`config.mk`:
```
export PLATFORM = asap7
export DESIGN_NAME = datapath_seq_flat
export DESIGN_NICKNAME = d
export VERILOG_FILES = /design/src/rtl/datapath_seq_if.sv /design/src/rtl/datapath_seq.sv /design/src/flat_wrapper.sv
export SDC_FILE = /design/constraint.sdc
export NUM_CORES = 1
export LEC_CHECK = 0
export BUFFER_PORTS_ARGS = -buffer_cell BUFx4_ASAP7_75t_R
export CORE_MARGIN = 1
export CORE_UTILIZATION = 40
export CORNER = BC
export CTS_CLUSTER_SIZE = 24
export DETAILED_ROUTE_END_ITERATION = 12
export PLACE_DENSITY = 0.58
export SLEW_MARGIN = 20
export SYNTH_ARGS = -nofsm -noshare
export SYNTH_HDL_FRONTEND = slang
export SYNTH_SLANG_ARGS = --single-unit
```
`constraint.sdc`:
```
# times in ps, capacitances in fF
create_clock -name clk -period 640 [get_ports clk]
set_clock_uncertainty 20 [all_clocks]
set_input_delay 128 -clock clk [delete_from_list [all_inputs] [get_ports clk]]
set_output_delay 128 -clock clk [all_outputs]
set_load 2 [all_outputs]
```
`src/rtl/datapath_seq_if.sv`:
```
// Memory bus between datapath_seq and its memory.
// Request is held until acked; ack completes the transfer.
interface datapath_seq_if #(
  parameter int DWIDTH = 16,
  parameter int AWIDTH = 12
);
  logic              o_mem_req;
  logic              o_mem_we;
  logic [AWIDTH-1:0] o_mem_addr;
  logic [DWIDTH-1:0] o_mem_wdata;
  logic              i_mem_ack;
  logic [DWIDTH-1:0] i_mem_rdata;

  modport master (
    output o_mem_req, o_mem_we, o_mem_addr, o_mem_wdata,
    input  i_mem_ack, i_mem_rdata
  );

  modport slave (
    input  o_mem_req, o_mem_we, o_mem_addr, o_mem_wdata,
    output i_mem_ack, i_mem_rdata
  );
endinterface

```
`src/rtl/datapath_seq.sv`:
```
// Multi-cycle accumulator machine: fetch, decode,
// indirect and execute over a req/ack memory bus.
module datapath_seq #(
  parameter int DWIDTH = 16,
  parameter int AWIDTH = 12
) (
  input  logic              clk,
  input  logic              i_clr_reg,
  input  logic              i_run,
  datapath_seq_if.master    mem,
  output logic [DWIDTH-1:0] o_ac,
  output logic [DWIDTH-1:0] o_ir,
  output logic [AWIDTH-1:0] o_pc,
  output logic              o_e,
  output logic [2:0]        o_state,
  output logic              o_instr_done,
  output logic              o_halted
);

  typedef enum logic [2:0] {
    S_IDLE   = 3'd0,
    S_FETCH  = 3'd1,
    S_DECODE = 3'd2,
    S_INDIR  = 3'd3,
    S_EXEC   = 3'd4,
    S_HALT   = 3'd5
  } state_e;

  state_e            state_q;
  logic [DWIDTH-1:0] ac_q;
  logic [DWIDTH-1:0] dr_q;
  logic [DWIDTH-1:0] ir_q;
  logic [AWIDTH-1:0] ar_q;
  logic [AWIDTH-1:0] pc_q;
  logic              e_q;
  logic [1:0]        sc_q;
  logic              req_q;
  logic              we_q;
  logic [AWIDTH-1:0] addr_q;
  logic [DWIDTH-1:0] wdata_q;
  logic              done_q;
  logic              halted_q;

  logic              ir_i;
  logic [2:0]        op;
  logic [AWIDTH-1:0] ir_addr;
  logic [11:0]       rb;
  logic              ack;
  logic [DWIDTH-1:0] rdata;
  logic [AWIDTH-1:0] pc_inc_d;
  logic [AWIDTH-1:0] ar_inc_d;
  logic [DWIDTH:0]   sum_d;
  state_e            nxt_d;
  logic [DWIDTH-1:0] rr_ac_d;
  logic              rr_e_d;
  logic              rr_skip_d;

  assign ir_i     = ir_q[DWIDTH-1];
  assign op       = ir_q[DWIDTH-2:DWIDTH-4];
  assign ir_addr  = ir_q[AWIDTH-1:0];
  assign rb       = ir_q[11:0];
  assign ack      = mem.i_mem_ack;
  assign rdata    = mem.i_mem_rdata;
  assign pc_inc_d = pc_q + AWIDTH'(1);
  assign ar_inc_d = ar_q + AWIDTH'(1);
  assign sum_d    = {1'b0, ac_q} + {1'b0, rdata};
  assign nxt_d    = i_run ? S_FETCH : S_IDLE;

  // Register-reference result: clear, complement,
  // rotate, increment; skips test pre-update AC/E.
  always_comb begin
    rr_ac_d = ac_q;
    rr_e_d  = e_q;
    if (rb[11]) rr_ac_d = '0;
    if (rb[10]) rr_e_d = 1'b0;
    if (rb[9])  rr_ac_d = ~rr_ac_d;
    if (rb[8])  rr_e_d = ~rr_e_d;
    if (rb[7] && !rb[6])
      {rr_ac_d, rr_e_d} = {rr_e_d, rr_ac_d};
    if (rb[6] && !rb[7])
      {rr_e_d, rr_ac_d} = {rr_ac_d, rr_e_d};
    if (rb[5]) rr_ac_d = rr_ac_d + DWIDTH'(1);
    rr_skip_d = (rb[4] && !ac_q[DWIDTH-1])
             || (rb[3] &&  ac_q[DWIDTH-1])
             || (rb[2] &&  (ac_q == '0))
             || (rb[1] && !e_q);
  end

  // Control FSM and all architectural registers.
  always_ff @(posedge clk or posedge i_clr_reg) begin
    if (i_clr_reg) begin
      state_q  <= S_IDLE;
      ac_q     <= '0;
      dr_q     <= '0;
      ir_q     <= '0;
      ar_q     <= '0;
      pc_q     <= '0;
      e_q      <= 1'b0;
      sc_q     <= '0;
      req_q    <= 1'b0;
      we_q     <= 1'b0;
      addr_q   <= '0;
      wdata_q  <= '0;
      done_q   <= 1'b0;
      halted_q <= 1'b0;
    end else begin
      done_q <= 1'b0;
      unique case (state_q)
        S_IDLE: begin
          if (i_run) state_q <= S_FETCH;
        end
        S_FETCH: begin
          if (!req_q) begin
            req_q  <= 1'b1;
            we_q   <= 1'b0;
            addr_q <= pc_q;
          end else if (ack) begin
            req_q   <= 1'b0;
            ir_q    <= rdata;
            pc_q    <= pc_inc_d;
            state_q <= S_DECODE;
          end
        end
        S_DECODE: begin
          ar_q <= ir_addr;
          sc_q <= '0;
          if (op != 3'd7 && ir_i)
            state_q <= S_INDIR;
          else
            state_q <= S_EXEC;
        end
        S_INDIR: begin
          if (!req_q) begin
            req_q  <= 1'b1;
            we_q   <= 1'b0;
            addr_q <= ar_q;
          end else if (ack) begin
            req_q   <= 1'b0;
            ar_q    <= rdata[AWIDTH-1:0];
            state_q <= S_EXEC;
          end
        end
        S_EXEC: begin
          unique case (op)
            3'd0, 3'd1, 3'd2: begin
              if (!req_q) begin
                req_q  <= 1'b1;
                we_q   <= 1'b0;
                addr_q <= ar_q;
              end else if (ack) begin
                req_q <= 1'b0;
                if (op == 3'd0)
                  ac_q <= ac_q & rdata;
                else if (op == 3'd1)
                  {e_q, ac_q} <= sum_d;
                else
                  ac_q <= rdata;
                done_q  <= 1'b1;
                state_q <= nxt_d;
              end
            end
            3'd3: begin
              if (!req_q) begin
                req_q   <= 1'b1;
                we_q    <= 1'b1;
                addr_q  <= ar_q;
                wdata_q <= ac_q;
              end else if (ack) begin
                req_q   <= 1'b0;
                we_q    <= 1'b0;
                done_q  <= 1'b1;
                state_q <= nxt_d;
              end
            end
            3'd4: begin
              pc_q    <= ar_q;
              done_q  <= 1'b1;
              state_q <= nxt_d;
            end
            3'd5: begin
              if (!req_q) begin
                req_q   <= 1'b1;
                we_q    <= 1'b1;
                addr_q  <= ar_q;
                wdata_q <= DWIDTH'(pc_q);
              end else if (ack) begin
                req_q   <= 1'b0;
                we_q    <= 1'b0;
                pc_q    <= ar_inc_d;
                done_q  <= 1'b1;
                state_q <= nxt_d;
              end
            end
            3'd6: begin
              unique case (sc_q)
                2'd0: begin
                  if (!req_q) begin
                    req_q  <= 1'b1;
                    we_q   <= 1'b0;
                    addr_q <= ar_q;
                  end else if (ack) begin
                    req_q <= 1'b0;
                    dr_q  <= rdata;
                    sc_q  <= 2'd1;
                  end
                end
                2'd1: begin
                  dr_q <= dr_q + DWIDTH'(1);
                  sc_q <= 2'd2;
                end
                2'd2: begin
                  if (!req_q) begin
                    req_q   <= 1'b1;
                    we_q    <= 1'b1;
                    addr_q  <= ar_q;
                    wdata_q <= dr_q;
                  end else if (ack) begin
                    req_q <= 1'b0;
                    we_q  <= 1'b0;
                    if (dr_q == '0) pc_q <= pc_inc_d;
                    sc_q    <= '0;
                    done_q  <= 1'b1;
                    state_q <= nxt_d;
                  end
                end
                default: sc_q <= '0;
              endcase
            end
            3'd7: begin
              done_q <= 1'b1;
              if (ir_i) begin
                state_q <= nxt_d;
              end else begin
                ac_q <= rr_ac_d;
                e_q  <= rr_e_d;
                if (rr_skip_d) pc_q <= pc_inc_d;
                if (rb[0]) begin
                  state_q  <= S_HALT;
                  halted_q <= 1'b1;
                end else begin
                  state_q <= nxt_d;
                end
              end
            end
          endcase
        end
        S_HALT: begin
          halted_q <= 1'b1;
        end
        default: state_q <= S_IDLE;
      endcase
    end
  end

  assign mem.o_mem_req   = req_q;
  assign mem.o_mem_we    = we_q;
  assign mem.o_mem_addr  = addr_q;
  assign mem.o_mem_wdata = wdata_q;

  assign o_ac         = ac_q;
  assign o_ir         = ir_q;
  assign o_pc         = pc_q;
  assign o_e          = e_q;
  assign o_state      = state_q;
  assign o_instr_done = done_q;
  assign o_halted     = halted_q;

endmodule

```
`src/flat_wrapper.sv`:
```
// flat-port wrapper written by rule: the top's interface ports become plain ports
module datapath_seq_flat 
#(
  parameter int DWIDTH = 16,
  parameter int AWIDTH = 12
)
  (clk, i_clr_reg, i_run, o_ac, o_ir, o_pc, o_e, o_state, o_instr_done, o_halted, mem_o_mem_req, mem_o_mem_we, mem_o_mem_addr, mem_o_mem_wdata, mem_i_mem_ack, mem_i_mem_rdata);
  datapath_seq_if #(.DWIDTH(DWIDTH), .AWIDTH(AWIDTH)) mem_i ();
  input  logic clk;
  input  logic i_clr_reg;
  input  logic i_run;
  output logic [DWIDTH-1:0] o_ac;
  output logic [DWIDTH-1:0] o_ir;
  output logic [AWIDTH-1:0] o_pc;
  output logic o_e;
  output logic [2:0] o_state;
  output logic o_instr_done;
  output logic o_halted;
  output wire logic [$bits(mem_i.o_mem_req)-1:0] mem_o_mem_req;
  output wire logic [$bits(mem_i.o_mem_we)-1:0] mem_o_mem_we;
  output wire logic [$bits(mem_i.o_mem_addr)-1:0] mem_o_mem_addr;
  output wire logic [$bits(mem_i.o_mem_wdata)-1:0] mem_o_mem_wdata;
  input wire logic [$bits(mem_i.i_mem_ack)-1:0] mem_i_mem_ack;
  input wire logic [$bits(mem_i.i_mem_rdata)-1:0] mem_i_mem_rdata;
  assign mem_o_mem_req = mem_i.o_mem_req;
  assign mem_o_mem_we = mem_i.o_mem_we;
  assign mem_o_mem_addr = mem_i.o_mem_addr;
  assign mem_o_mem_wdata = mem_i.o_mem_wdata;
  assign mem_i.i_mem_ack = mem_i_mem_ack;
  assign mem_i.i_mem_rdata = mem_i_mem_rdata;
  datapath_seq #(.DWIDTH(DWIDTH), .AWIDTH(AWIDTH)) u_core (.clk(clk), .i_clr_reg(i_clr_reg), .i_run(i_run), .mem(mem_i), .o_ac(o_ac), .o_ir(o_ir), .o_pc(o_pc), .o_e(o_e), .o_state(o_state), .o_instr_done(o_instr_done), .o_halted(o_halted));
endmodule
```
### Word-level counts from Yosys, hierarchy flattened

Cells that the tools add are included.

| word-level totals | value |
|---|---|
| latch bits | 0 |
| output and inout port bits | 80 |
| memory bits (writable) | 0 |
| bits in registers | 110 |
| memories kept | 0 |
| bits of input ports | 20 |
| logic and storage cells | 213 |
| memory bits (read-only) | 0 |

| operators by class | value |
|---|---|
| divide/modulo/power cells | 0 |
| multipliers | 0 |
| reductions and logical operators | 47 |
| equality and inequality tests | 53 |
| add/subtract/negate cells | 5 |
| bitwise gates (word level) | 4 |
| shift operators | 0 |
| mux-type cells | 90 |
| $lt $le $gt $ge | 0 |

Operators with widths:

| cell | count |
|---|---|
| 16-bit 2-to-1 mux | 16 |
| 12-bit 2-to-1 mux | 15 |
| 12-bit one-hot mux with 2 select lines | 3 |
| 16-bit one-hot mux with 2 select lines | 2 |
| 12-bit one-hot mux with 4 select lines | 1 |
| 16-bit one-hot mux with 3 select lines | 1 |
| 12-bit one-hot mux with 3 select lines | 1 |
| 3-bit 2-to-1 mux | 11 |
| 16-bit by 1-bit adder with 16-bit output (second input constant) | 2 |
| 16-bit zero test | 2 |
| 3-bit inequality test (second input constant) | 9 |
| 2-bit inequality test (second input constant) | 13 |
| 12-bit by 1-bit adder with 12-bit output (second input constant) | 2 |
| 1-bit 2-to-1 mux | 23 |
| 3-bit == test (second input constant) | 6 |
| 3-bit by 2-bit inequality test with 1-bit output (second input constant) | 6 |
| 3-bit one-hot mux with 6 select lines | 1 |
| 16-bit by 16-bit adder with 17-bit output | 1 |
| 16-bit bitwise AND | 1 |
| 2-bit by 1-bit inequality test with 1-bit output (second input constant) | 8 |
| 16-bit inverter | 1 |
| 7-bit AND reduction | 2 |
| 2-bit nonzero test | 7 |
| 3-bit by 2-bit == test with 1-bit output (second input constant) | 4 |
| other kinds (26) | 61 |

### Longest topological paths before layout

Gate-level depths: netlist (run 1).

| depth | value |
|---|---|
| word-level depth | 9 |
| gate-level depth with buffers | 13 |
| mapped depth without buffers | 12 |

### Least setup slack after synthesis (run 1)

OpenSTA, ideal clock, no wires.

| timing path | value |
|---|---|
| kind | input to register |
| start | input mem_i_mem_rdata[0] |
| end | register u_core.ac_q[10], in the netlist u_core.o_ac[10] |
| data required time | 604.7 ps |
| buffers on the path | 0 |
| stages on the path | 11 |
| arrival | 340.0 ps |
| library setup time | 15.3 ps |
| slack | 264.7 ps |
| path through | AND2x2 -> FAx1 -> INVx1 -> MAJx2 -> AO221x1 -> AO31x2 -> AO21x1 -> OR4x1 -> AO32x1 -> AO21x1 -> NAND3x1 |

| on the way | value |
|---|---|
| word-level cells in the longest chain between the ends | 6 |

Ends and longest elaborated chain:

| item | RTL line | text |
|---|---|---|
| from (decl) | flat_wrapper.sv:24 | `input wire logic [$bits(mem_i.i_mem_rdata)-1:0] mem_i_mem_rdata;` |
| 16-bit by 16-bit adder with 17-bit output | datapath_seq.sv:66 | `assign sum_d = {1'b0, ac_q} + {1'b0, rdata};` |
| 16-bit 2-to-1 mux | datapath_seq.sv:154 | `else if (op == 3'd1)` |
| 16-bit 2-to-1 mux | datapath_seq.sv:152 | `if (op == 3'd0)` |
| 16-bit 2-to-1 mux | datapath_seq.sv:150 | `end else if (ack) begin` |
| 16-bit 2-to-1 mux | datapath_seq.sv:146 | `if (!req_q) begin` |
| 16-bit one-hot mux with 2 select lines | datapath_seq.sv:144 | `unique case (op)` |
| to (signal assigned) | datapath_seq.sv:153 | `ac_q <= ac_q & rdata;` |
| to (signal assigned) | datapath_seq.sv:155 | `{e_q, ac_q} <= sum_d;` |
| to (signal assigned) | datapath_seq.sv:157 | `ac_q <= rdata;` |
| to (decl) | datapath_seq.sv:30 | `logic [DWIDTH-1:0] ac_q;` |

No other way between the ends. The select of a mux whose other input is x is not followed.
A chain may end at the register's enable or synchronous reset.

### Final worst setup path (run 1)

| timing path | value |
|---|---|
| start | register u_core.ir_q[12], in the netlist u_core.o_ir[12] |
| end | register u_core.wdata_q[14], in the netlist u_core.mem.o_mem_wdata[14] |

| on the way | value |
|---|---|
| word-level cells in the longest chain between the ends | 3 |
| elaborated cells between the ends (all ways) | 10 |
| classes of those cells | eq/ne: 7; mux: 1; reduce/logical: 2 |

Ends and longest elaborated chain:

| item | RTL line | text |
|---|---|---|
| from (decl) | datapath_seq.sv:32 | `logic [DWIDTH-1:0] ir_q;` |
| from (signal assigned) | datapath_seq.sv:119 | `ir_q <= rdata;` |
| 3-bit == test / 3-bit by 2-bit == test with 1-bit output (equally long branches) | datapath_seq.sv:144 |  |
| 2-bit inequality test (no line) (tied with other cells) | -- |  |
| 6-bit AND reduction (no line) | -- |  |
| to (signal assigned) | datapath_seq.sv:167 | `wdata_q <= ac_q;` |
| to (signal assigned) | datapath_seq.sv:185 | `wdata_q <= DWIDTH'(pc_q);` |
| to (signal assigned) | datapath_seq.sv:216 | `wdata_q <= dr_q;` |
| to (decl) | datapath_seq.sv:40 | `logic [DWIDTH-1:0] wdata_q;` |

Several ways; a longest one is shown, not always the timed one.

==> run summary, run 1 <==
The clock slew at the register clock pins of the worst setup and hold paths is 24 ps. The worst setup path is captured at a flop. The share of layout cells above drive strength 1 was 0.3168. The aggregate routed wire length was 4142 um; the biggest cell delay along the critical path was 101 ps.

For this design the ratio of total power to cell area is 15800 nW/um^2. After floorplanning, the core was sized to cover 370.6 um^2. The signal on the critical path passes through XOR2x2, OR2x2, AND2x2, OA21x2, NAND2x1, INVx1, NAND2x1, OA21x2.

The maximum clock rate is 2112 MHz, and the detailed router's first-iteration violation count is 363. Via count of the first global-routing pass: 10600. The number of library cell types mapped by synthesis is 51, and the mapped cell area is 150.4 um^2. In this run the remaining antenna-violating nets after routing total 0.

The slowest stage of the critical path is the DFFASRHQNx1 cell. The count of buffering cells on the critical path with inverters included was 1; the worst-case setup slack after placement was 180.2 ps. Along the worst path, the maximum fanout reaches 29. Dividing the detail-routed wire length by the instance count gives 2.745 um. The first-pass iteration count of the detailed router was 4; the register cell area after layout was 41.70 um^2.

The root buffer cell chosen for the clock tree is BUFx4. The number of vias in the routed layout is 12560, and the net count reported at finish is 1383. The repair_antennas step left the layout with diodes totalling 0. The logs give 410 um for the routed length on M4 and 110 for the number of sinks handled by clock tree synthesis. After detailed routing, the M3 layer carries 1952 um of wire. The worst-margin pin slew came out at 221.2 ps. The number of hold violations in the final report came out at 0. The portion of the post-synthesis area used by sequential elements is 0.2773. Die boundary width: 21.39 um.

Post-CTS timing repair inserted 0 buffers for setup. For the worst setup path, the data arrival time is 493 ps. Mean cell area of the mapped netlist: 0.1212 um^2. Synthesis handed over a netlist of 1241 instances.

The tightest min-delay check is of the flop to flop type. In this run the deepest clock path goes through 2 buffers. In this run the static leakage power is 90.70 nW.

The tools report the max-slew headroom at the worst pin as 0.3089. STA classifies the critical path startpoint as a flop. Effective utilization at floorplan: 0.4058. The count of cells resized by post-cts repair was 0; the remaining global-route overflow was 0. Setup slack closes at 166.6 ps. The first global-routing pass estimated 6161 um of wire. Total DRC errors in the routed layout: 0. Using the TritonRoute via totals, the vias-per-cell ratio works out to 8.323.

The die extent in y is 21.39 um, and the pin count of the biggest net entering global routing is 69. The logs give 163.0 um^2 for the summed area of non-filler cells in the final layout and 53 ps for the clock insertion delay at the later pin of the skew report. The half-perimeter wire length of the detailed placement result was 3110 um. Number of buffer cells added on primary ports: 99.

Final number of max-transition violations: 0. The detailed router put a total of 1712 um of wire on M2. Routability-driven placement finished with a final weighted congestion of 0.6055. For the number of cell rows, the log shows 71. The global-route usage over all layers was 0.1075; the H-tree depth reported by CTS was 3.

For the multi-input gate area in the final layout, the log shows 93.65 um^2. The total clock buffers created by CTS is 9, and the final critical-path share of the clock period is 0.7397. The tools report the number of buffers inserted for hold repair after clock tree synthesis as 0. The logs give 2.819 mV for the worst supply voltage drop on vdd and 100 for the number of top-level pins.

The tool flagged a number of max-cap violations equal to 0. The die covers 457.5 um^2. For the worst setup path, the data required time is 660 ps. Compared with the post-synthesis result, the final layout area differs by 8.396%. Counting the fill cells in the layout gives 2047.

The number of warnings issued by yosys came out at 1. Setup violations remaining at the end of the flow were counted as 0. The tightest hold path in the finished design has a slack of 18.63 ps.

In this run, synthesis produced a sequential element count of 110. Setup repair after global routing left no endpoint under its margin. The run finished with clean final reports.

In the final timing run, aggregate negative setup slack is 0 ps. In this run the cell area measured after placement is 161.3 um^2. The routed design could run at a clock period as short as 473.4 ps. The critical path is of the flop to flop type. TritonCTS built the clock tree. The critical path's top delay family was simple AND/OR/NAND/NOR gates.
metal layers:
layer  global-route usage  part of all wire
M6                      0                 0
M5                0.01779             0.016
M7                      0                 0
M2                 0.2759              0.41
M4                0.02117             0.099
M3                 0.2084              0.47
path summary, 6_finish.rpt:
| check | from | end | slack, ps | depth (start not counted) |
|---|---|---|---|---|
| worst max-delay path | u_core.o_ir[12] | u_core.mem.o_mem_wdata[14] | 167 | 8 |
| worst min-delay path | u_core.mem.o_mem_addr[11] | u_core.mem.o_mem_addr[11] | 19 | 1 |
| worst max register to register | u_core.o_ir[12] | u_core.mem.o_mem_wdata[14] | 167 | 8 |
| worst min register to register | u_core.mem.o_mem_addr[11] | u_core.mem.o_mem_addr[11] | 19 | 1 |
| max in group asynchronous | i_clr_reg | u_core.o_ac[0] | 409 | 3 |
| min in group asynchronous | i_clr_reg | u_core.mem.o_mem_wdata[14] | 87 | 2 |
Yosys cell counts (all sizes together):
cell       count  area [um^2]
DFFASRHQN    110        41.70
NAND2         97        8.544
NAND3          3       0.4811
FA             1       0.2041
OAI22          7        1.021
AO22          35        4.593
AOI22          7        1.021
OA22           4       0.5832
OA222          4       0.6998
OA211         40        4.666
OR3           59        5.190
AO21         163        14.26
OA21         106        10.82
NOR2          34        2.974
AOI211         5       0.8748
MAJ           12        1.575
OA33           1       0.1458
TIEHI          1      0.04374
AO221         20        2.916
AO31           3       0.6998
AOI21         32        3.732
OR5            5       0.5832
INV          135        6.226
AND3          44        3.849
OA31           6        1.312
AO33           4       0.5832
XOR2           6       0.9623
NOR3           1       0.1604
AO222          1       0.1750
OAI21         25        2.916
OR4           12        1.225
AO32          15        1.750
OR2           15        1.312
AND5          10        1.166
AND4          20        2.056
BUF          105        8.763
XNOR2         29        4.651
AO211          2       0.4666
AND2          62        5.482
cell usage in the layout (no fill, tap or decap), types with 4 or more instances in the layout:
master / synthesis / final
OA22x2: 4 / 4
OA222x2: 4 / 4
INVx3: 3 / 4
AND4x1: 19 / 19
OR3x1: 57 / 57
AO22x1: 35 / 35
MAJx2: 12 / 12
OAI21x1: 25 / 25
OA21x2: 106 / 106
OR4x1: 12 / 12
OA31x2: 6 / 6
AO33x2: 4 / 4
BUFx4: 0 / 108
OA211x2: 40 / 40
OR5x1: 5 / 5
AO32x1: 15 / 15
AOI21x1: 32 / 32
AOI211x1: 5 / 5
XOR2x2: 6 / 6
INVx4: 1 / 4
NAND2x1: 96 / 96
AND2x2: 61 / 61
BUFx3: 9 / 6
OR2x2: 15 / 15
TIEHIx1: 1 / 110
AO221x1: 20 / 20
INVx1: 124 / 123
INVx2: 5 / 6
AO21x1: 163 / 163
AND5x1: 10 / 10
XNOR2x2: 29 / 29
DFFASRHQNx1: 110 / 110
NOR2x1: 34 / 34
AND3x1: 44 / 44
INVx5: 2 / 4
OAI22x1: 7 / 7
AOI22x1: 7 / 7
area by class of cell:
class	count	area share
clock buffers	10	0.007066
clock inverters	6	0.003309
inverters	135	0.03828
multi-input cells	890	0.5745
flip-flops and latches	110	0.2558
well taps	142	0.02540
tie cells	110	0.02952
repair buffers	106	0.06610
logic make-up (layout without fill, tap and decap cells):
| group | after synthesis | after routing | share of synthesized area |
|---|---|---|---|
| AOI/OAI and AO/OA | 480 | 480 | 0.3540 |
| and+or+nand+nor | 362 | 362 | 0.2196 |
| buffers and inverters | 240 | 257 | 0.09967 |
| DFF | 110 | 110 | 0.2773 |
| xor gates and xnor gates | 35 | 35 | 0.03733 |
| adders and majority gates | 13 | 13 | 0.01183 |
| other | 1 | 110 | 0.0002909 |
flip-flops by register name, summed over array words and instances (netlist names):
signal and flops:
u_core.ar_q 12, u_core.dr_q 16, u_core.mem.o_mem_addr 12, u_core.mem.o_mem_req 1, u_core.mem.o_mem_wdata 16, u_core.mem.o_mem_we 1, u_core.o_ac 16, u_core.o_e 1
u_core.o_halted 1, u_core.o_instr_done 1, u_core.o_ir 16, u_core.o_pc 12, u_core.o_state 3, u_core.sc_q 2
where the power goes:
group          switching [mW]  internal, mW
Sequential              0.245         0.422
Combinational           0.848         0.913
Clock                  0.0969        0.0510
Total                    1.19          1.39
metrics by stage:
| step | power (mW) | utilization | instances |
|---|---|---|---|
| 2_1_floorplan | 2.152 | - | 1350 |
| 3_3_place_gp | 2.420 | 0.4353 | 1493 |
| 3_5_place_dp | 2.426 | 0.4353 | 1493 |
| 4_1_cts | 2.571 | 0.4398 | 1509 |
| 5_1_grt | 2.670 | 0.4398 | 1509 |
| 6_report | 2.576 | 0.4398 | 1509 |
Power figures use the tool's default switching activity.
==> inputs of run 2 (changes only) <==
PLACE_DENSITY = 0.6   (was 0.58)
clock period = 410 ps   (was 640 ps; I/O delays follow)
==> run summary, run 2 (synthesis gave the netlist of run 1 again) <==
The detailed router's first-iteration violation count was 361 (-0.55%); the switching part of the total power was 0.4637 (+0.001673). The run gives 36 (-48%) as the pin count of the biggest net entering global routing. The worst setup path is of the flop to flop kind. For the count of filler cells inserted in the layout, the log shows 1991 (-2.7%). The placer's final routability congestion estimate was 0.6013 (-0.69%). Type of the most critical hold path: input pin to asynchronous set/reset pin. The number of gates on the worst path with buffers counted is 9 (+1), and the clock insertion delay at the later pin of the skew report is 56 ps (+3 ps).

The number of sinks handled by clock tree synthesis is 110 (unchanged), and the number of cell rows is 71 (unchanged). The final-report setup violation count is 0 (unchanged). The top metal layer carrying routed signals was M5. The share of total power in sequential cells was 0.223 (-0.036); the die boundary width was 21.39 um (unchanged). The run gives 100 (unchanged) as the number of top-level pins.

Routed length on M4: 480 um (+17%). The worst-margin pin slew was 108.0 ps (-113.1 ps); the max-capacitance violation count was 0 (unchanged). The power per standard cell area was 24490 nW/um^2 (+55%); the largest fanout on the critical path was 17 (-41%).

The via count of the first global-routing pass was 10600 (-0.028%). The aggregate routed wire length is 4239 um (+2.3%). The run gives 0 ps (unchanged) as the total negative slack for setup checks. The critical path starts at u_core.o_ir[13]. The flow ran to the end, and the final reports show no timing, DRC or antenna violations. The number of buffers on the longest clock path was 2 (unchanged); the area overhead of the layout relative to synthesis was 10.41%. Leaving out fill and tap cells, the most frequent cell in the layout is AO21x1. The tools report the data required time at the worst endpoint as 431 ps (-229 ps). The number of vias in the routed layout is 12720 (+1.3%), and the number of nets with antenna violations after detailed routing is 0 (unchanged).

The part of the total power dissipated in combinational logic is 0.721 (+0.037). The net switching power came out at 1.885 mW (+58%). The total M3 wirelength after detailed routing is 2029 um (+3.9%), and the remaining global-route overflow is 0 (unchanged). The worst-case register-to-register setup slack was 44 ps (-123 ps); the die extent in y was 21.39 um (unchanged). Area of the die: 457.5 um^2 (unchanged). The run gives 9 (unchanged) as the total clock buffers created by CTS. In the layout the commonest cells are 163 x AO21x1, 123 x INVx1, 110 x DFFASRHQNx1, 110 x TIEHIx1, 108 x BUFx4. The tree is rooted in a BUFx4. The number of buffer cells added on primary ports is 99 (unchanged), and the final cell utilization of the core is 0.4480 (+0.008183). The routed length per placed instance was 2.753 um (+0.28%). For the number of buffers inserted for hold repair after clock tree synthesis, the log shows 0 (unchanged). The clock network fraction of total power is 0.056 (about the same). The run gives 387 ps (-106 ps) as the critical path data arrival time. The clock slew at the register clock pins of the worst setup and hold paths is 28 ps (+4 ps), and the final critical-path share of the clock period is 0.8936 (+0.1540). The half-perimeter wire length of the detailed placement result came out at 3178 um (+2.2%). Setup repair after global routing left no endpoint under its margin. The mean number of vias per cell was 8.261 (-0.74%).

The reg-to-reg critical path endpoint is u_core.mem.o_mem_wdata[4]. The cell-internal power was 2.181 mW (+57%); the share of layout cells above drive strength 1 was 0.3319 (+0.01515). The net count reported at finish is 1414 (+2.2%), and the total DRC errors in the routed layout is 0 (unchanged). The first-pass GRT wire length is 6268 um (+1.7%), and the biggest cell delay along the critical path is 61 ps (-41 ps). The critical path's top delay family was simple AND/OR/NAND/NOR gates. The capture point of the worst path was u_core.mem.o_mem_wdata[4].

On the critical path, the stage with the largest delay is an instance of NAND2x1. TritonCTS built the clock tree. The number of hold violations in the final report was 0 (unchanged). The global-route usage over all layers is 0.1097 (+0.002227), and the post-CTS setup buffer count is 0 (unchanged). The tools report the worst supply voltage drop on vdd as 4.707 mV (+67%). For the max-slew headroom at the worst pin, the log shows 0.6625 (+0.3536).

The total routed wire length on the M2 layer is 1680 um (-1.9%), and the worst-case reg-to-reg path depth is 9 (+1). The run gives 370.6 um^2 (unchanged) as the floorplan core area. The logs give 0 (unchanged) for the count of cells resized by post-cts repair and 0 (unchanged) for the final number of max-transition violations. Traced cell by cell, the critical path runs through BUFx3, XOR2x2, OR2x2, AND2x2, OA21x2, NAND2x1, INVx1, NAND2x1, OA21x2. The effective utilization at floorplan came out at 0.4058 (unchanged). The count of buffering cells on the critical path with inverters included came out at 2 (+1). The worst setup path is captured at a flop.

STA classifies the critical path startpoint as a flop. The post-route minimum period was 366.4 ps (-107.0 ps); the first-pass iteration count of the detailed router was 4 (unchanged). The tools report the maximum clock rate as 2729 MHz (+29%). The static power due to leakage is 93.11 nW (+2.7%). H-tree depth reported by CTS: 3 (unchanged). The run gives 0 (unchanged) as the number of diodes added for antenna fixing. In this run the critical register-to-register path is launched from u_core.o_ir[13].
-- run 2: changes by cell type in the layout (fill, tap and decap cells not counted) --
cell and delta:
INVx5 -1, BUFx2 +1, BUFx12 -1, CKINVDCx8 +1
BUFx3 +31, INVx4 -1, CKINVDCx6p67 +1
-- run 2: stage by stage --
step                      total power, mW  cell area (um^2)  setup slack, ps  cells  hold slack, ps
after floorplan                     3.359             155.1            80.67   1350           16.83
after global placement              3.823             164.0            41.54   1524           18.98
after detailed placement            3.834             164.0            40.90   1524           19.52
after CTS                           4.060             166.0            46.43   1540           15.56
after global routing                4.212             166.0            30.42   1540           13.64
final                               4.066             166.0            43.62   1540           16.72
-- run 2: cell type report --
class,count,area (um^2),share of cell area
repair buffers,137,13.49,0.08123
well taps,142,4.141,0.02494
clock inverters,6,1.021,0.006147
clock buffers,10,0.9914,0.005971
multi-input cells,890,93.65,0.5640
flip-flops and latches,110,41.70,0.2511
tie cells,110,4.811,0.02898
inverters,135,6.240,0.03758
-- run 2: how the worst min path moves through the flow --
stage	startpoint	endpoint	slack, ps	depth (start not counted)
after floorplan	u_core.mem.o_mem_addr[11]	u_core.mem.o_mem_addr[11]	17	1
after global placement	u_core.mem.o_mem_addr[11]	u_core.mem.o_mem_addr[11]	19	1
after detailed placement	u_core.mem.o_mem_addr[11]	u_core.mem.o_mem_addr[11]	20	1
after CTS	i_clr_reg	u_core.sc_q[0]	16	2
after global routing	i_clr_reg	u_core.mem.o_mem_wdata[8]	14	2
final	i_clr_reg	u_core.mem.o_mem_wdata[8]	17	2
-- run 2: routing by layer --
metal / track usage / vias to the layer above
M1: - / 4594
M2: 0.2744 / 7193
M3: 0.2166 / 880
M4: 0.02916 / 55
M5: 0.01310 / 0
M6: 0 / 0
M7: 0 / -
-- run 2: power groups by stage --
stage / registers [mW] / clock network [mW] / logic [mW]
floorplan: 0.815 / 0 / 2.54
global placement: 0.915 / 0 / 2.91
detailed placement: 0.917 / 0 / 2.92
CTS: 0.903 / 0.233 / 2.92
global route: 0.920 / 0.243 / 3.05
finish: 0.907 / 0.229 / 2.93
==> inputs of run 3 (changes only) <==
ABC_AREA = 1   (was not set)
==> run summary, run 3 <==
Summed area of non-filler cells in the final layout: 163.6 um^2 (-1.4%). In the post-synthesis netlist, the cell with the most instances is INVx1. The placed cell area came out at 161.4 um^2 (-1.6%).

The tools report the cell chosen for the clock root as BUFx4. Register cell area after layout: 41.70 um^2 (unchanged). For the critical path data arrival time, the log shows 360 ps (-28 ps). The most common library cell in the layout ignoring fill and taps was INVx1.

The share of total power in sequential cells came out at 0.220 (-0.003). The number of library cell types mapped by synthesis is 47 (-7.8%). The number of diodes added for antenna fixing was 0 (unchanged); the clock insertion delay at the later pin of the skew report was 54 ps (-2 ps).

The area overhead of the layout relative to synthesis was 12.39%; the via count of the first global-routing pass was 10080 (-4.9%). Setup repair after global routing left no endpoint under its margin. The logs give 0.2864 (+0.009108) for the portion of the post-synthesis area used by sequential elements and 359.3 um^2 (-3.1%) for the floorplan core area.

The area share of the leading cell type in the synthesized netlist came out at 0.2864 (+0.009108). By area the synthesized netlist is led by DFFASRHQNx1 29%, AO21x1 8.4%, NAND2x1 8.0%, NOR2x1 7.7%, OAI21x1 5.8%. The number of storage elements in the synthesis netlist came out at 110 (unchanged). Post-route minimum period: 339.5 ps (-26.87 ps).

The number of warnings issued by yosys is 1 (unchanged), and the first-pass GRT wire length is 5959 um (-4.9%). The tools report the H-tree depth reported by CTS as 3 (unchanged). The biggest cell delay along the critical path works out to 75 ps (+14 ps). The number of buffers on the longest clock path came out at 2 (unchanged).

The routed length per placed instance was 2.622 um (-4.7%); the simple-gate portion of the synthesized area was 0.2696 (+0.04997). The switching part of the total power works out to 0.5217 (+0.05803). The run gives 0.715 (-0.006) as the part of the total power dissipated in combinational logic.

After synthesis, the largest family of logic cells by area is compound AO/OA/AOI/OAI gates. The cell occurring most often along the worst timing path was AO21x1. For the global-route usage over all layers, the log shows 0.1106 (+0.0009378). The clock slew at the register clock pins of the worst setup and hold paths was 27 ps (about the same).

Pin count of the biggest net entering global routing: 64 (+78%). The tools report the aggregate routed wire length as 4062 um (-4.2%). The worst supply voltage drop on vdd came out at 5.021 mV (+6.7%).

The count of cells resized by post-cts repair is 0 (unchanged), and the mean cell area of the mapped netlist is 0.1192 um^2 (-1.6%). TritonCTS built the clock tree. The share of layout cells above drive strength 1 is 0.2243 (-0.1076), and the largest fanout on the critical path is 13 (-4). The effective utilization at floorplan was 0.4053 (-0.0004991); the number of buffers inserted for hold repair after clock tree synthesis was 0 (unchanged). The worst-margin pin slew is 176.9 ps (+68.91 ps).

The total clock buffers created by CTS was 9 (unchanged). The count of filler cells inserted in the layout was 1994 (+0.15%). The total negative slack for setup checks is 0 ps (unchanged).

The run gives 262 (-27%) as the detailed router's first-iteration violation count. The top cell types in the final layout, fill and taps aside, are 171 x INVx1, 139 x AO21x1, 133 x NAND2x1. The static power due to leakage came out at 87.76 nW (-5.7%).

Sorting the synthesized cells by how often they occur yields 172 x INVx1, 139 x AO21x1, 133 x NAND2x1. The number of sinks handled by clock tree synthesis was 110 (unchanged); the share of synthesized cell area in full adder, half adder and majority cells was 0.001402 (-0.01043). The number of hold violations in the final report came out at 0 (unchanged).

The multi-input gate area in the final layout came out at 89.33 um^2 (-4.6%). The clock network fraction of total power came out at 0.064 (+0.008). For the mapped cell area, the log shows 145.6 um^2 (-3.2%).

The tools report the post-CTS setup buffer count as 0 (unchanged). The share of synthesized flip-flops with an asynchronous set or reset works out to 1.000 (unchanged). The critical path is of the flop to flop type. The final-report setup violation count was 0 (unchanged); the number of vias in the routed layout was 11650 (-8.4%). The final number of max-transition violations came out at 0 (unchanged). The sum of internal, switching and leakage power is 3.762 mW (-7.5%), and the cell-internal power is 1.799 mW (-17%).

Among all flip-flop cells after synthesis, the most frequent one is DFFASRHQNx1. The run finished with clean final reports. Total DRC errors in the routed layout: 0 (unchanged). The number of top-level pins is 100 (unchanged).

Maximum clock rate: 2945 MHz (+7.9%). The logs give 1.963 mW (+4.1%) for the net switching power and 7.717 ps (-9.005 ps) for the tightest hold margin. Among all stages on the critical path, the largest delay is contributed by DFFASRHQNx1. The worst setup path is launched from a flop. The kind of cell with the highest combined delay along the critical path is simple AND/OR/NAND/NOR gates. The tools report the cell count after synthesis as 1221 (-1.6%). The worst setup path is captured at a flop. The number of buffer cells added on primary ports came out at 99 (unchanged). The placer's final routability congestion estimate came out at 0.5940 (-1.2%). The final cell utilization of the core was 0.4555 (+0.007450); the mean number of vias per cell was 7.524 (-8.9%).

The power per standard cell area was 22990 nW/um^2 (-6.1%). The area of the die came out at 444.3 um^2 (-2.9%). The max-capacitance violation count was 0 (unchanged).

The largest area contributor in the synthesized netlist is DFFASRHQNx1. The run gives 0 (unchanged) as the number of nets with antenna violations after detailed routing. The first-pass iteration count of the detailed router came out at 4 (unchanged). The fraction of the mapped netlist area in compound gates came out at 0.3135 (-0.04045). The logs give 430 ps (about the same) for the data required time at the worst endpoint and 1425 (+0.78%) for the net count reported at finish.

The final critical-path share of the clock period is 0.8281 (-0.06555), and the remaining global-route overflow is 0 (unchanged). The min-delay analysis places its worst path in the category input pin to asynchronous set/reset pin. The die boundary width was 21.08 um (-1.5%); the max-slew headroom at the worst pin was 0.4471 (-0.2153). Parity-gate share of the synthesized area counting xor and xnor cells: 0.02904 (-0.008287). The half-perimeter wire length of the detailed placement result was 3245 um (+2.1%).

The number of cell rows is 70 (-1.4%). The signal on the critical path passes through NOR2x2, NAND2x2, INVx3, NAND2x1, AO21x1, NOR2x2, INVx2, AO21x1, AO21x1, OA21x2. The count of buffering cells on the critical path with inverters included is 2 (unchanged). The die extent in y works out to 21.08 um (-1.5%).
==> run 3: cell types whose count changed in the layout (fill, tap and decap cells not counted), moves of 37 or more <==
cell / change
NOR2x1: +94
OR3x1: -55
OA21x2: -53
INVx1: +48
OAI21x1: +47
NAND2x1: +37
==> run 3: stage by stage <==
stage,worst slack (ps),std cells
2_1_floorplan,105.0,1330
3_3_place_gp,83.36,1533
3_5_place_dp,80.45,1533
4_1_cts,78.29,1549
5_1_grt,63.74,1549
6_report,70.49,1549
==> run 3: cells by family after synthesis <==
| logic type | after synthesis |
|---|---|
| compound gates | 416 |
| fa+ha+maj | 1 |
| xor+xnor | 26 |
| flops | 110 |
| other cells | 1 |
| simple gates | 410 |
| buf+inv | 257 |
==> run 3: path summary, 6_finish.rpt <==
path | from | end | slack, ps | depth (start not counted)
max in group asynchronous | i_clr_reg | u_core.o_ac[10] | 278 | 3
min in group clk | u_core.dr_q[8] | u_core.dr_q[8] | 23 | 1
worst min register to register | u_core.dr_q[8] | u_core.dr_q[8] | 23 | 1
worst max register to register | u_core.o_ir[14] | u_core.dr_q[3] | 70 | 10
worst min-delay path | i_clr_reg | u_core.mem.o_mem_addr[10] | 8 | 2
worst max-delay path | u_core.o_ir[14] | u_core.dr_q[3] | 70 | 10
==> run 3: worst register-to-register path, delay by kind of cell (launching register included) <==
| family | cells | stage delay, ps |
|---|---|---|
| buffers and inverters | 2 | 47 |
| flip-flops | 1 | 75 |
| AO/OA/AOI/OAI | 4 | 71 |
| AND/OR/NAND/NOR | 4 | 114 |
==> run 3: final cells by class <==
class	count	area share
clock inverter	6	0.006415
timing repair buffer	119	0.07315
clock buffer	10	0.007039
inverter	201	0.05827
tie	110	0.02940
multi-input combinational	853	0.5459
tap	140	0.02495
sequential	110	0.2548
==> run 3: layer usage <==
layer	vias up	global-route usage	wire length (um)	part of all wire
M1	4299	-	-	-
M2	6488	0.2697	1530	0.38
M3	792	0.2253	2000	0.49
M4	75	0.02514	462	0.11
M5	0	0.01656	68	0.017
M6	0	0	0	0
M7	-	0	0	0
==> run 3: power by group through the flow <==
stage | combinational (mW) | clock (mW) | sequential, mW
after floorplan | 2.29 | 0 | 0.768
after global placement | 2.68 | 0 | 0.839
after detailed placement | 2.68 | 0 | 0.839
after CTS | 2.69 | 0.242 | 0.826
after global routing | 2.81 | 0.253 | 0.839
final | 2.69 | 0.242 | 0.829
